$ cat config.mk
export PLATFORM = ihp-sg13g2
export DESIGN_NAME = control_fsm
export DESIGN_NICKNAME = d
export VERILOG_FILES = /design/src/rtl/control_fsm_pkg.sv /design/src/rtl/control_fsm_main_decoder.sv /design/src/rtl/control_fsm.sv
export SDC_FILE = /design/constraint.sdc
export NUM_CORES = 1
export LEC_CHECK = 0
export ABC_AREA = 1
export BUFFER_PORTS_ARGS = -buffer_cell sg13g2_buf_4
export CORE_MARGIN = 20
export CORE_UTILIZATION = 53
export DETAILED_ROUTE_END_ITERATION = 7
export HOLD_SLACK_MARGIN = 0.08
export PLACE_DENSITY_LB_ADDON = 0.15
export SLEW_MARGIN = 20
export SYNTH_ARGS = -nofsm -noshare
export SYNTH_HDL_FRONTEND = slang
export SYNTH_SLANG_ARGS = --single-unit
$ cat constraint.sdc
create_clock -name cu_clk -period 2 [get_ports cu_clk]
set_clock_uncertainty 0.2 [all_clocks]
set_input_delay 0.2 -clock cu_clk [delete_from_list [all_inputs] [get_ports cu_clk]]
set_output_delay 0.2 -clock cu_clk [all_outputs]
set_load 0.01 [all_outputs]
$ cat src/rtl/control_fsm_pkg.sv
// control_fsm_pkg: opcode constants, state encodings and legality check for the MIPS main control unit.
package control_fsm_pkg;
  localparam int OPCODE_WIDTH = 6;
  localparam logic [OPCODE_WIDTH-1:0] OP_RTYPE = 6'b000000;
  localparam logic [OPCODE_WIDTH-1:0] OP_LW    = 6'b100011;
  localparam logic [OPCODE_WIDTH-1:0] OP_SW    = 6'b101011;
  localparam logic [OPCODE_WIDTH-1:0] OP_BEQ   = 6'b000100;
  localparam logic [OPCODE_WIDTH-1:0] OP_ADDI  = 6'b001000;
  localparam logic [2:0] S_IDLE   = 3'd0;
  localparam logic [2:0] S_FETCH  = 3'd1;
  localparam logic [2:0] S_DECODE = 3'd2;
  localparam logic [2:0] S_EXEC   = 3'd3;
  localparam logic [2:0] S_MEM    = 3'd4;
  localparam logic [2:0] S_WB     = 3'd5;
  function automatic logic op_legal(input logic [OPCODE_WIDTH-1:0] op);
    return op inside {OP_RTYPE, OP_LW, OP_SW, OP_BEQ, OP_ADDI};
  endfunction
endpackage

$ cat src/rtl/control_fsm_main_decoder.sv
// main_decoder: combinational opcode classification for the control unit.
module main_decoder
  import control_fsm_pkg::*;
(
  input  logic [OPCODE_WIDTH-1:0] op,
  output logic                    is_r,
  output logic                    is_lw,
  output logic                    is_sw,
  output logic                    is_beq,
  output logic                    is_addi,
  output logic                    illegal
);
  assign is_r    = op == OP_RTYPE;
  assign is_lw   = op == OP_LW;
  assign is_sw   = op == OP_SW;
  assign is_beq  = op == OP_BEQ;
  assign is_addi = op == OP_ADDI;
  assign illegal = !op_legal(op);
endmodule

$ cat src/rtl/control_fsm.sv
// control_fsm: multi-cycle MIPS main control, FETCH/DECODE/EXEC/MEM/WB sequencing with Moore control outputs.
module control_fsm
  import control_fsm_pkg::*;
#(
  parameter int CNT_WIDTH = 16
) (
  input  logic                    cu_clk,
  input  logic                    cu_rst,
  input  logic                    cu_i_ce,
  input  logic [OPCODE_WIDTH-1:0] cu_i_opcode,
  output logic                    cu_o_ce,
  output logic                    cu_o_RegDst,
  output logic                    cu_o_RegWrite,
  output logic                    cu_o_Branch,
  output logic                    cu_o_ALUSrc,
  output logic                    cu_o_MemRead,
  output logic                    cu_o_MemWrite,
  output logic                    cu_o_MemtoReg,
  output logic                    cu_o_busy,
  output logic                    cu_o_illegal,
  output logic [CNT_WIDTH-1:0]    cu_o_instr_count
);
  logic [2:0] state, state_nxt, leave;
  logic [OPCODE_WIDTH-1:0] op;
  logic is_r, is_lw, is_sw, is_beq, is_addi, op_bad, in_instr, done, dec_legal;

  main_decoder u_dec (
    .op(op), .is_r(is_r), .is_lw(is_lw), .is_sw(is_sw),
    .is_beq(is_beq), .is_addi(is_addi), .illegal(op_bad)
  );

  // DECODE branches on the live opcode; everything later uses the latched copy
  assign dec_legal = op_legal(cu_i_opcode);
  assign leave     = cu_i_ce ? S_FETCH : S_IDLE;
  assign done      = !op_bad && (state == S_WB || (state == S_MEM && is_sw) || (state == S_EXEC && is_beq));

  always_comb begin
    state_nxt = state == S_IDLE   ? leave :
                state == S_FETCH  ? S_DECODE :
                state == S_DECODE ? (dec_legal ? S_EXEC : leave) :
                state == S_EXEC   ? ((is_r || is_addi) ? S_WB : (is_lw || is_sw) ? S_MEM : leave) :
                state == S_MEM    ? (is_lw ? S_WB : leave) :
                state == S_WB     ? leave : S_IDLE;
  end

  always_ff @(posedge cu_clk or negedge cu_rst) begin
    if (!cu_rst) begin
      state            <= S_IDLE;
      op               <= '0;
      cu_o_illegal     <= 1'b0;
      cu_o_instr_count <= '0;
    end else begin
      state <= state_nxt;
      if (state == S_DECODE) op <= cu_i_opcode;
      if (state == S_DECODE && !dec_legal) cu_o_illegal <= 1'b1;
      if (done) cu_o_instr_count <= cu_o_instr_count + 1'b1;
    end
  end

  assign in_instr      = state == S_EXEC || state == S_MEM || state == S_WB;
  assign cu_o_ce       = state == S_FETCH;
  assign cu_o_busy     = state != S_IDLE;
  assign cu_o_RegDst   = in_instr && is_r;
  assign cu_o_ALUSrc   = in_instr && (is_lw || is_sw || is_addi);
  assign cu_o_MemtoReg = in_instr && is_lw;
  assign cu_o_Branch   = state == S_EXEC && is_beq;
  assign cu_o_MemRead  = state == S_MEM && is_lw;
  assign cu_o_MemWrite = state == S_MEM && is_sw;
  assign cu_o_RegWrite = state == S_WB;
endmodule

Word-level counts from Yosys, hierarchy flattened
Index checks and enable logic that the tools add are counted.
{ "classes": {"reduce_logical": 22, "addsub": 1, "mux": 11, "n_eq_ne": 13} }
{ "op_table": {"columns": ["op", "n"], "rows": [
  ["6-bit == test (second input constant)", 4],
  ["3-bit 2-to-1 mux", 8],
  ["16-bit by 1-bit adder with 16-bit output (second input constant)", 1],
  ["6-bit by 3-bit == test with 1-bit output (second input constant)", 2],
  ["6-bit by 4-bit == test with 1-bit output (second input constant)", 2],
  ["6-bit logical NOT", 2],
  ["5-bit nonzero test", 2],
  ["1-bit logical AND", 8],
  ["1-bit logical OR", 7],
  ["3-bit by 2-bit == test with 1-bit output (second input constant)", 2],
  ["3-bit == test (second input constant)", 2],
  ["3-bit by 1-bit == test with 1-bit output (second input constant)", 1],
  ["3-bit logical NOT", 1],
  ["3-bit nonzero test", 1],
  ["1-bit 2-to-1 mux", 2],
  ["2-bit 2-to-1 mux", 1],
  ["1-bit logical NOT", 1]
]} }
{ "totals": {"input_bits": 9, "register_bits": 26, "wordCells": 51} }

Depth between registers and ports, before layout
Gate-level depths: netlist of run 1.
{ "logic_depth": {"ltp_word": 8, "mapped_depth": 11, "mapped_depth_nobuf": 11} }

Modules after synthesis
Synthesis of run 1 repeated with hierarchy kept, for this count alone.
{ "unflattened": {"cells_unflattened": 148, "area_unflattened_um2": 2398.6} }
{ "modules_own_cells": {"columns": ["module", "cells_per_inst", "seq_area_each_um2", "area_each_um2", "n_inst"], "rows": [
  ["control_fsm", 131, 1273.7, 2220.8, 1],
  ["main_decoder", 17, 0.0, 177.8, 1]
]} }

Worst setup path before layout of run 1
OpenSTA, ideal clock, no wires.
{ "synth_path": {"path_type": "register -> register", "from": "reg cu_o_instr_count[0]", "to": "reg cu_o_instr_count[13]", "path_buffers": 0, "arrival_time_ns": 1.107, "setup_slack_ns": 0.569, "stages_incl_launch_ff": 11, "period_less_slack_ns": 1.431, "setup_time_ns": 0.124, "cell_sequence": "dfrbpq_1 -> nand2_2 -> nor2_2 -> nand4_1 -> nor2_2 -> nand3_1 -> nor3_2 -> inv_2 -> nor2_2 -> nand2_2 -> xnor2_1"} }
{ "synth_via": {"elab_chain_cells": 1} }
{ "synth_lines": {"columns": ["element", "line", "source"], "rows": [
  ["start, declared", "control_fsm.sv:21", "output logic [CNT_WIDTH-1:0] cu_o_instr_count"],
  ["start signal, assigned", "control_fsm.sv:56", "if (done) cu_o_instr_count <= cu_o_instr_count + 1'b1;"],
  ["16-bit by 1-bit adder with 16-bit output", "control_fsm.sv:56", null]
]} }
No other way between the ends.
A chain may end at the register's enable or synchronous reset.

Worst setup path in the final report of run 1
{ "layout_path": {"from": "reg cu_o_instr_count[0]", "to": "reg cu_o_instr_count[15]"} }
The elaborated chain is that of the path after synthesis.

==> results of run 1 <==
[logic make-up (layout without fill, tap and decap cells)]
family / after synthesis / after routing / synth area share (%)
buffers and inverters: 31 / 83 / 7.70
DFF: 26 / 26 / 52.0
AOI/OAI and AO/OA: 14 / 14 / 5.56
and+or+nand+nor: 70 / 70 / 26.3
xor gates and xnor gates: 13 / 13 / 7.70
muxes: 1 / 1 / 0.741
[worst max-delay path, stage by stage (launching register included)]
cell and delay [ns]:
dfrbpq_1 0.25, nand2_2 0.08, nor2_2 0.08, nand4_1 0.16, nor2_2 0.09, nand3_1 0.17, nor3_2 0.17, nand4_1 0.17
xnor2_1 0.12
[per-stage QoR]
step	util (%)	total power, mW
after global placement	68.2	1.05
after global routing	72.5	1.26
after CTS	72.5	1.22
after floorplan	-	0.978
after detailed placement	68.2	1.06
final	72.5	1.21
[cells in the final DEF (no fill, tap or decap), drive strengths merged, types with 2 or more instances in the layout]
cell type / n
nand2: 28
nor4: 2
nand4: 4
dlygate4sd3: 8
nor3: 8
inv: 32
o21ai: 9
nor2b: 3
dfrbpq: 26
nand2b: 2
nand3: 6
buf: 43
xnor2: 10
xor2: 3
a21oi: 3
nor2: 15
[worst paths after layout]
path | start | depth (start not counted) | slack [ns] | endpoint
setup / recovery | cu_o_instr_count[0] | 8 | 0.38 | cu_o_instr_count[15]
hold / removal | cu_o_instr_count[15] | 1 | 0.09 | cu_o_instr_count[15]
setup reg to reg | cu_o_instr_count[0] | 8 | 0.38 | cu_o_instr_count[15]
hold reg to reg | cu_o_instr_count[15] | 1 | 0.09 | cu_o_instr_count[15]
max in group asynchronous | cu_rst | 4 | 0.75 | cu_o_instr_count[9]
min in group asynchronous | cu_rst | 2 | 0.37 | cu_o_instr_count[3]
[final cells by class]
type                       instances  area share (%)
clock buffer                       5            1.44
clock inverter                     2           0.345
inverter                          30            5.76
multi-input combinational         98            31.3
sequential                        26            40.4
timing repair buffer              46            20.7
[metal layers]
layer / up-vias / part of all wire, % / routed length [µm] / global-route usage (%)
Metal1: 613 / - / - / -
Metal2: 475 / 53 / 2220 / 13.9
Metal3: 15 / 45 / 1870 / 8.84
Metal4: 0 / 1.9 / 81 / 0
Metal5: - / 0 / 0 / 0
[cell usage after synthesis]
cell type and number:
buf_1 1, nand2b_1 2, nor2b_1 1, inv_4 2, nand2_2 9, dfrbpq_1 26, nor3_2 2, nor2_1 10
nor2_2 5, a21o_1 1, nor4_1 2, inv_1 24, nor2b_2 2, and2_1 1, nand3b_1 1, xor2_1 3
nor3_1 6, nand3_1 6, o21ai_1 9, xnor2_1 10, inv_2 4, nand2_1 19, a221oi_1 1, mux2_1 1
nand4_1 4, a21oi_1 3
[flip-flops by register name (all words and copies together) (netlist names)]
| register | count |
|---|---|
| cu_o_illegal | 1 |
| op | 6 |
| state | 3 |
| cu_o_instr_count | 16 |
[power by group through the flow]
stage                     clock, mW  sequential, mW  combinational (mW)
after floorplan                   0           0.850               0.128
after global placement            0           0.857               0.190
after detailed placement          0           0.862               0.196
after CTS                     0.164           0.846               0.207
after global routing          0.181           0.851               0.232
final                         0.158           0.846               0.206
[timing repair]
action,4_1_cts,5_1_grt
resized for setup,0,0
hold buffers,8,0
endpoints found under the hold margin,13,0
==> impl_summary.md, run 1 <==
Power
The fraction of power spent switching nets is 21.7%. Summed over all cells, the static leakage comes to 97.8 nW. The clock network is responsible for 13.1% of the overall power.

The power dissipated by switching net loads is around 0.26 mW. The combinational share of power is 17.0%. The sequential cell fraction of total power is 69.9%.

The internal power of the cells totals 0.948 mW. The power per cell area is 384 mW/mm². VDD sags by at most 0.00456 V.

STA
The number of max-fanout violations in the final report came to 0. In this run the tightest slew margin relative to its limit is 91.1%. The number of failing setup endpoints in the final timing report is 0. Setup repair after global routing left no endpoint under its margin. Dividing the final minimum period by the clock period gives 80.8%. For this run, the top clock speed supported by timing is 0.619 GHz. The number of failing hold endpoints at the final stage is 0. At the pin with the least slew margin, the transition time is 0.223 ns. The minimum clock period is around 1.6 ns. Hold timing on the final database bottoms out at a slack of around 0.09 ns. In the post-route analysis, the smallest setup slack over all paths is 0.384 ns. Adding up every negative setup slack in the final design gives 0 ns. The number of slew-limit violations in the final report is 0.

Finish
The finished cells cover ~0.0032 mm². The number of nets in the layout is 216. Registers take 0.00127 mm². Fill cells in the final layout number 199.

The number of antenna diodes in the final layout is 0. Compared with the post-synthesis result, the final layout area differs by 28.7%. Once layout is complete, the cells apart from fillers number roughly 210. In the final layout, the multi-input gates occupy 987 µm². Cells with a size suffix above 1 make up 30.4% of the layout.

Clock network
The number of buffers inserted by post-CTS setup repair is 0. The cell sitting at the root of the clock tree is a buf_2. The clock transition time at the flip-flop clock pins of the worst setup and hold paths is roughly 0.070 ns. The TritonCTS clock tree is built. CTS saw 26 sinks.

In this run, CTS created clock tree buffers numbering 5. The clock passes through at most 2 buffers. The clock insertion delay at the later pin of the skew report is roughly 0.2 ns. The H-tree depth is 2.

Synth
The number of synthesized register bits is 26. The number of nets in the synthesized netlist is 164. The largest total area in the synthesized netlist belongs to dfrbpq_1. Sequential cells were found to cover 52.0% of the synthesized design area. The average cell area after synthesis is 15.8 µm². The netlist uses 26 different library cells. The cell area that synthesis handed to floorplanning was ~0.0024 mm². The cell count after synthesis is 155. By area the synthesized netlist is led by dfrbpq_1 (52%), xnor2_1 (5.9%), nand2_1 (5.6%), inv_1 (5.3%), nand2_2 (4.0%). For this run, the number of Yosys warnings is 1. After synthesis, the largest area contributor takes up 52.0% of total cell area.

Setup path
The required time of the worst setup path is 1.89 ns. The critical setup path kind is reg2reg. The capturing element type of the critical path is a flip-flop. STA classifies the critical path startpoint as a flip-flop. Of all nets on the critical path, the largest fanout is 5. Data arrives at the worst endpoint at between 1.5 and 2 ns.

Flow run
The max-cap check violation count is 0.

Global route
The final global-route overflow total is 0. The first global-routing pass estimated 6.96 mm of wire. The via count of the first global-routing pass was 1,176. The global router's overall resource usage is 5.53%. Entering global routing, the biggest net connects 9 pins.

The initial antenna violation count came to 0.

Drt
In this run, the number of DRC markers left after iteration 0 of detailed routing was 55. The final route contains 1,103 vias. In the routed design, unresolved DRC markers number 0.

The vias per cell is 5.33. Dividing the detail-routed wire length by the instance count gives a little over 20 µm. The first-pass detailed-route iteration total is 4. The count of antenna-violating nets left after detailed routing is 0. The final layout contains routed wiring with a total length of 4.17 mm.

Floorplanning
The number of standard-cell rows in the floorplan is 17. The effective utilization at floorplan is 56.3%. After floorplanning, the core was sized to cover 0.00435 mm². The die outline area is 0.0117 mm². The design received a total of 0 well taps at floorplan. In this run the vertical extent of the chip is 108 µm. 35 I/O pins were placed.

The die is 108 µm wide.

Placement
Buffers placed on the I/O ports in this run total 34. The routability-driven placement congestion ratio is slightly above 0.5. The number of cells in the design after placement is around 190.

Prior to clock tree synthesis, the placed netlist has a worst setup slack of 0.414 ns. The area after detailed placement is 0.00296 mm². The half-perimeter wire length after placement is 3.35 mm.

Status
The flow ran to the end, and the final reports show no timing, DRC or antenna violations.

Hold path
The path class of the tightest hold or removal check is reg2reg.
(Power assumes the default switching activity.)
==> inputs of run 2 (changes only) <==
ABC_AREA = 0   (was 1)
CORE_UTILIZATION = 48   (was 53)
clock period = 1.4 ns   (was 2 ns; I/O delays follow)
==> run 2 against run 1 <==
  * Synthesized cell count shrank 19%
  * Critical path depth shrank 3
  * Sequential share of layout area shrank 0.52 points
  * Core utilization shrank 0.38 points
  * Global-route usage shrank 0.15 points
  * Clock power grew 85%
  * Largest power group unchanged
  * Maximum frequency grew 19%
  * Sequential power grew 45%
  * Worst hold slack lost 0.0013 ns
==> impl_summary.md, run 2 <==
Drt
The post-detailed-route DRC marker count is 0 (unchanged). The count of routing violations after the opening detailed-route iteration was 72 (+31%). The average wire length per cell after detail routing came to 23.0 µm (+14%). The first-pass detailed-route iteration total was 4 (unchanged). The count of antenna-violating nets left after detailed routing is 0 (unchanged).

The total length of routed wires is 4.49 mm (+7.7%). The vias per cell was 5.52 (+3.7%). The total vias in the final route came to 1,077 (-2.4%).

Setup path
The kind of start point of the critical path is a flip-flop. The worst setup path is captured at a flip-flop. The maximum fanout along the worst path came to 4 (-1). The setup path with the least slack is of type reg2reg. The required time of the worst setup path came to 1.27 ns (-0.62 ns).

The arrival time at the worst endpoint is 1.23 ns (-0.28 ns).

STA
The number of failing setup endpoints in the final timing report is 0 (unchanged). The post-route fraction of the period consumed by the critical path is 97.1% (+16 points). Setup repair after global routing could not meet its margin everywhere. The number of failing hold endpoints at the final stage is 0 (unchanged). The normalized max-slew margin is 91.6% (+0.45 points). The minimum clock period is 1.36 ns (-0.256 ns). The fmax is 0.735 GHz (+19%).

The number of slew-limit violations in the final report was 0 (unchanged). The transition time at the pin with the least slew margin is 0.211 ns (-0.0112 ns). The accumulated negative setup slack is 0 ns (unchanged). The number of max-fanout violations in the final report is 0 (unchanged).

Global route
The global-route wire length before repair is 7.08 mm (+1.8%). The final global-route overflow total is 0 (unchanged). The largest net degree at the start of global routing was 9 (unchanged). The initial antenna violation count came to 0 (unchanged).

The global router's overall resource usage came to 5.38% (-0.15 points). The via count of the first global-routing pass came to 1,148 (-2.4%).

Synth
The synthesized net count is 135 (-18%). The post-synthesis cell type count is 24 (-7.7%). The cell area after synthesis was 0.00234 mm² (-4.4%). The proportion of synthesized chip area in sequential cells was 54.4% (+2.4 points).

The library cell occupying the most area in the post-synthesis netlist is dfrbpq_1. By area the synthesized netlist is led by dfrbpq_1 (54%), xnor2_1 (9.3%), mux2_1 (3.9%), nand2_1 (3.7%), and2_1 (3.5%). The number of synthesized register bits was 26 (unchanged). The proportion of netlist area held by the largest area contributor came to 54.4% (+2.4 points). The average cell area after synthesis is 18.6 µm² (+18%). Ranked by instance count, the synthesized netlist is headed by dfrbpq_1 (26), xnor2_1 (15), nand2_1 (12), and2_1 (9), nand3_1 (9). In the synthesized netlist the dominant register cell turns out to be dfrbpq_1. In the post-synthesis netlist, the cell with the most instances is dfrbpq_1.

The cell count after synthesis is 126 (-19%). The number of warnings printed during yosys synthesis is 1 (unchanged).

Floorplanning
The number of tapcells is 0 (unchanged). The height of the die is 110 µm (+1.7%). The die outline area is 0.0121 mm² (+3.5%).

The area of the core was 0.00447 mm² (+2.8%). The number of standard-cell rows in the floorplan came to 17 (unchanged). The die width is 110 µm (+1.7%). The effective utilization at floorplan is 52.4% (-3.9 points). The number of ports placed on the die boundary is 35 (unchanged).

Finish
The number of standard cells in the layout, taps in and fillers out is 195 (-5.8%). The core utilization of the finished layout is 72.1% (-0.38 points). The antenna cell count is 0 (unchanged). The most common library cell in the layout ignoring fill and taps is buf_4. The flip-flop count of the largest register after layout is 16 (unchanged). The area growth from synthesis to final layout is 37.6%. The top cell types in the final layout, fill and taps aside, are buf_4 (39), dfrbpq_1 (19), buf_1 (17). The share of final-layout standard cells stronger than drive strength 1 came to 31.3% (+0.85 points).

The largest registers in the layout are cu_o_instr_count (16), op (6), state (3). The number of nets in the layout is 204 (-5.6%). The largest register by flop count is cu_o_instr_count.

Power
The overall power of the completed layout is 1.96 mW (+62%). The total leakage power is 102 nW (+4.1%). The peak supply drop is 0.00691 V (+51%). The power per cell area is 608 mW/mm² (+58%).

Clock network
The clock transition time at the flip-flop clock pins of the worst setup and hold paths is 0.05 ns (-0.02 ns). The root buffer selected by CTS is buf_4. The H-tree depth is 2 (unchanged).

The count of clock tree sinks is 26 (unchanged). The worst-case clock buffer depth is 2 (unchanged). The number of buffers created by CTS came to 5 (unchanged). The clock insertion delay at the later pin of the skew report is 0.19 ns (about the same).

TritonCTS built the clock tree.

Placement
The routability-driven placement congestion ratio is 0.528 (+4.0%). The number of I/O port buffers came to 34 (unchanged). The number of cells in the design after placement is 174 (-9.4%). The half-perimeter wire length after placement came to 3.51 mm (+4.6%).

Flow run
The max-cap check violation count was 0 (unchanged).

Status
The flow ran to the end, and the final reports show no timing, DRC or antenna violations.

Hold path
The min-delay analysis places its worst path in the category reg2reg.
-- run 2: cell types whose count changed in the layout (fill, tap and decap cells not counted), moves of 5 or more --
cell / before / now
dfrbpq_2: 0 / 7
nor2_1: 10 / 4
buf_4: 34 / 39
nand2_1: 19 / 12
nor3_1: 6 / 1
nand2_2: 9 / 0
buf_1: 4 / 17
xnor2_1: 10 / 15
dfrbpq_1: 26 / 19
and2_1: 1 / 8
inv_1: 26 / 8
-- run 2: cell type report --
type                            instances  area [µm²]
Multi-Input combinational cell         92        1030
Sequential cell                        26        1290
Clock buffer                            5        72.6
Fill cell                             213        1250
Clock inverter                          2        10.9
Inverter                                6        32.7
Timing Repair Buffer                   64         793
-- run 2: logic make-up (layout without fill, tap and decap cells) --
group | after synthesis | in the layout | synth area share (%)
AOI/OAI and AO/OA | 12 | 12 | 4.72
xor gates and xnor gates | 16 | 16 | 9.91
buffers and inverters | 8 | 77 | 3.02
DFF | 26 | 26 | 54.4
muxes | 5 | 5 | 3.87
and+or+nand+nor | 59 | 59 | 24.1
-- run 2: routing by layer --
layer	up-vias	track usage, %	share of wire [%]	routed length [µm]
Metal1	588	-	-	-
Metal2	471	13.4	52	2330
Metal3	18	8.71	45	2020
Metal4	0	0	3.3	147
Metal5	-	0	0	0
-- run 2: final timing paths --
path / start / endpoint / slack, ns / cells past startpoint
max: cu_o_instr_count[2] / cu_o_instr_count[14] / 0.04 / 5
min: cu_o_instr_count[15] / cu_o_instr_count[15] / 0.09 / 1
max reg2reg: cu_o_instr_count[2] / cu_o_instr_count[14] / 0.04 / 5
min reg2reg: cu_o_instr_count[15] / cu_o_instr_count[15] / 0.09 / 1
max in group asynchronous: cu_rst / op[0] / 0.40 / 3
min in group asynchronous: cu_rst / cu_o_instr_count[8] / 0.32 / 2
-- run 2: per-stage QoR --
stage / hold slack (ns) / worst slack [ns] / cell area [µm²]
after global routing: 0.112 / -0.0374 / 3220
after global placement: 0.0720 / 0.0947 / 2910
after floorplan: 0.0356 / 0.123 / 2340
after CTS: 0.0977 / 0.00480 / 3140
after detailed placement: 0.0825 / 0.0336 / 2910
final: 0.0902 / 0.0401 / 3220
-- run 2: repair_timing --
action / CTS / global route
gates resized for setup: 3 / 17
cloned: 0 / 0
hold buffers: 8 / 0
endpoints found under the setup margin: 4 / 20
pin swaps: 0 / 10
endpoints found under the hold margin: 17 / 0
setup buffers: 0 / 6
-- run 2: report_power, final --
part / total (mW) / internal, mW / switching (mW)
sequential: 1.23 / 1.17 / 0.0656
clock: 0.293 / 0.136 / 0.157
combinational: 0.431 / 0.230 / 0.200
total: 1.96 / 1.54 / 0.423
-- run 2: critical path, cell delays in order, from the launching register on --
cell and delay (ns):
dfrbpq_2 0.21, and4_1 0.19, and3_1 0.16, and3_1 0.18, nand4_1 0.16, xnor2_1 0.13
==> inputs of run 3 (changes only) <==
clock period = 1.11 ns   (was 1.4 ns; I/O delays follow)
==> run 3 against run 2 <==
  * Via count rose by 23%
  * Highest routed layer unchanged
  * Register-to-register slack got worse by 0.28 ns
  * Final cell count rose by 21%
  * The run now ends with setup timing unresolved
  * Sequential cell count did not move
  * Core utilization rose by 11 points
  * Clock-buffer cell count did not move
  * Sequential power rose by 26%
  * Worst hold slack got worse by 0.0063 ns
  * Total power rose by 45%
==> impl_summary.md, run 3 (synthesis results as in run 2) <==
Placement
The number of I/O port buffers is 34 (unchanged). The routability-driven placement congestion ratio is 0.512 (-3.1%). The half-perimeter wire length after placement is 3.73 mm (+6.3%). The worst slack after detailed placement was -0.197 ns (-0.231 ns). The area after detailed placement is 0.00316 mm² (+8.3%).

Clock network
The TritonCTS clock tree is built. The clock transition time at the flip-flop clock pins of the worst setup and hold paths was 0.05 ns (about the same). The worst-case clock buffer depth is 2 (unchanged). The number of buffers created by CTS came to 5 (unchanged).

The H-tree depth is 2 (unchanged). The count of clock tree sinks is 26 (unchanged). The clock insertion delay at the later pin of the skew report is 0.20 ns (about the same). The root buffer selected by CTS is buf_4.

Floorplanning
The number of tapcells is 0 (unchanged). The height of the die is 110 µm (unchanged). The area of the core is 0.00447 mm² (unchanged). The effective utilization at floorplan is 52.4% (unchanged). The number of standard-cell rows in the floorplan is 17 (unchanged). The number of ports placed on the die boundary is 35 (unchanged). The die outline area is 0.0121 mm² (unchanged).

The die width is 110 µm (unchanged).

Power
The power dissipated by switching net loads is 0.665 mW (+57%). The total leakage power is 86.9 nW (-15%). The sequential cell fraction of total power was 54.6% (-8.4 points). The clock network fraction of total power is 13.5% (-1.5 points).

The power per cell area is 767 mW/mm² (+26%). The combinational share of power is 31.9% (+9.9 points). The peak supply drop is 0.00803 V (+16%). The fraction of power spent switching nets was 23.4% (+1.8 points). The internal cell power is 2.18 mW (+42%).

Status
The final reports fail on setup timing. The flow ran to the end, but the final reports show violations.

Setup path
Traced cell by cell, the critical path runs through buf_1 -> nor2b_2 -> buf_2 -> a21oi_2 -> nor2_2 -> and2_1 -> buf_4. STA classifies the critical path startpoint as a flip-flop. The maximum fanout along the worst path is 5 (+1).

The worst reg2reg path depth is 6 (+1). The cell at the slowest stage of the critical path is dfrbpq_2. The reg-to-reg setup timing slack is -0.24 ns (-0.28 ns).

The capturing element type of the critical path is an output pin. The setup path with the least slack is of type reg2out. The required time of the worst setup path is 0.80 ns (-0.47 ns). The worst stage delay on the critical path came to 0.21 ns (about the same). The endpoint identified for the worst register-to-register timing path is cu_o_instr_count[10]. The arrival time at the worst endpoint is 1.04 ns (-0.19 ns). In this run the critical register-to-register path is launched from state[1].

STA
Setup repair after global routing could not meet its margin everywhere. The routed design could run at a clock period as short as 1.35 ns. The number of failing setup endpoints in the final timing report came to 26 (+26).

In the finished design, the share of the clock period the worst path needs comes to 122%. The number of max-fanout violations in the final report is 0 (unchanged). The number of slew-limit violations in the final report was 0 (unchanged).

The number of failing hold endpoints at the final stage is 0 (unchanged). Static timing analysis puts the maximum clock frequency at 0.740 GHz. The accumulated negative setup slack is -4.78 ns (-4.78 ns). The normalized max-slew margin came to 90.7% (-0.87 points). The transition time at the pin with the least slew margin is 0.233 ns (+0.0218 ns). The worst-case setup margin in the final layout came to -0.241 ns (-0.281 ns).

Drt
The total length of routed wires is 5.48 mm (+22%). The first-pass detailed-route iteration total is 4 (unchanged). The vias per cell was 5.64 (+2.1%). The count of routing violations after the opening detailed-route iteration was 54 (-25%). The count of antenna-violating nets left after detailed routing is 0 (unchanged).

The post-detailed-route DRC marker count came to 0 (unchanged). The total vias in the final route came to 1,325 (+23%). The average wire length per cell after detail routing came to 23.3 µm (+1.2%).

Hold path
For hold timing, the worst endpoint is cu_o_instr_count[15]. In this run the most critical hold path is launched from cu_o_instr_count[15]. The number of cells traversed by the worst hold path was 1 (unchanged). The worst hold path belongs to the class reg2reg.

Finish
Leaving out fill and tap cells, the most frequent cell in the layout is buf_1. In the layout the commonest cells are buf_1 (48), buf_4 (36), dfrbpq_1 (18). The share of final-layout standard cells stronger than drive strength 1 is 35.7% (+4.5 points). The flip-flop count of the largest register after layout is 16 (unchanged). The core utilization of the finished layout is 82.9% (+11 points). The number of nets in the layout came to 244 (+20%). Relative to the synthesized area, the layout overhead comes to 58.2%.

In the final layout, the registers with the most flip-flops are cu_o_instr_count (16), op (6), state (3). The final instance area is 0.00371 mm² (+15%). The antenna cell count is 0 (unchanged).

The largest register by flop count is cu_o_instr_count.

Global route
The global router's overall resource usage is 6.31% (+0.93 points). The final global-route overflow total came to 0 (unchanged). The initial antenna violation count is 0 (unchanged).

The global-route wire length before repair is 8.58 mm (+21%). The largest net degree at the start of global routing was 9 (unchanged). The via count of the first global-routing pass is 1,365 (+19%).

Flow run
The max-cap check violation count is 0 (unchanged).
[run 3: cell count changes in the layout (fill, tap and decap cells not counted), sizes merged]
cell	before	now
buf	61	101
[run 3: what timing repair did]
item | in CTS | in global routing
hold endpoints to repair | 15 | 0
setup buffers | 18 | 9
pin swaps | 15 | 12
hold buffers | 8 | 0
resized for setup | 33 | 13
setup endpoints to repair | 32 | 29
[run 3: power groups by stage]
stage          sequential, mW  clock, mW  combinational, mW
2_1_floorplan            1.55          0              0.286
3_3_place_gp             1.55          0              0.575
3_5_place_dp             1.55          0              0.586
4_1_cts                  1.55      0.389              0.828
5_1_grt                  1.57      0.424              0.971
6_report                 1.55      0.384              0.908
[run 3: cell type report]
type	instances	area [µm²]
Clock buffer	5	72.6
Clock inverter	2	10.9
Fill cell	157	766
Inverter	6	45.4
Multi-Input combinational cell	92	1070
Sequential cell	26	1290
Timing Repair Buffer	104	1220
[run 3: worst max-delay path by stage]
stage	start	to	slack (ns)	cells after the start
6_report	state[2]	cu_o_RegDst	-0.24	7
5_1_grt	op[4]	cu_o_MemRead	-0.29	6
4_1_cts	op[4]	cu_o_ALUSrc	-0.22	6
3_5_place_dp	op[0]	cu_o_instr_count[10]	-0.20	6
3_3_place_gp	op[0]	cu_o_instr_count[10]	-0.17	6
2_1_floorplan	cu_o_instr_count[0]	cu_o_instr_count[14]	-0.13	5
[run 3: routing by layer]
layer | GRT usage, % | routed length [µm] | part of all wire [%]
Metal5 | 0 | 0 | 0
Metal4 | 0 | 154 | 2.8
Metal3 | 9.69 | 2330 | 43
Metal2 | 16.4 | 2990 | 55
[run 3: worst max-delay path: cells and delay by family, from the launching register on]
family                 cells  cell delay [ns]
DFF                        1             0.21
buffers and inverters      3             0.29
and+or+nand+nor            3             0.25
AOI/OAI and AO/OA          1             0.09
[run 3: per-stage QoR]
stage                     total power [mW]  instances  hold WS (ns)
after floorplan                       1.84        126       0.00657
after global placement                2.12        205        0.0727
after detailed placement              2.14        205        0.0754
after CTS                             2.76        234        0.0810
after global routing                  2.96        235        0.0994
final                                 2.84        235        0.0838
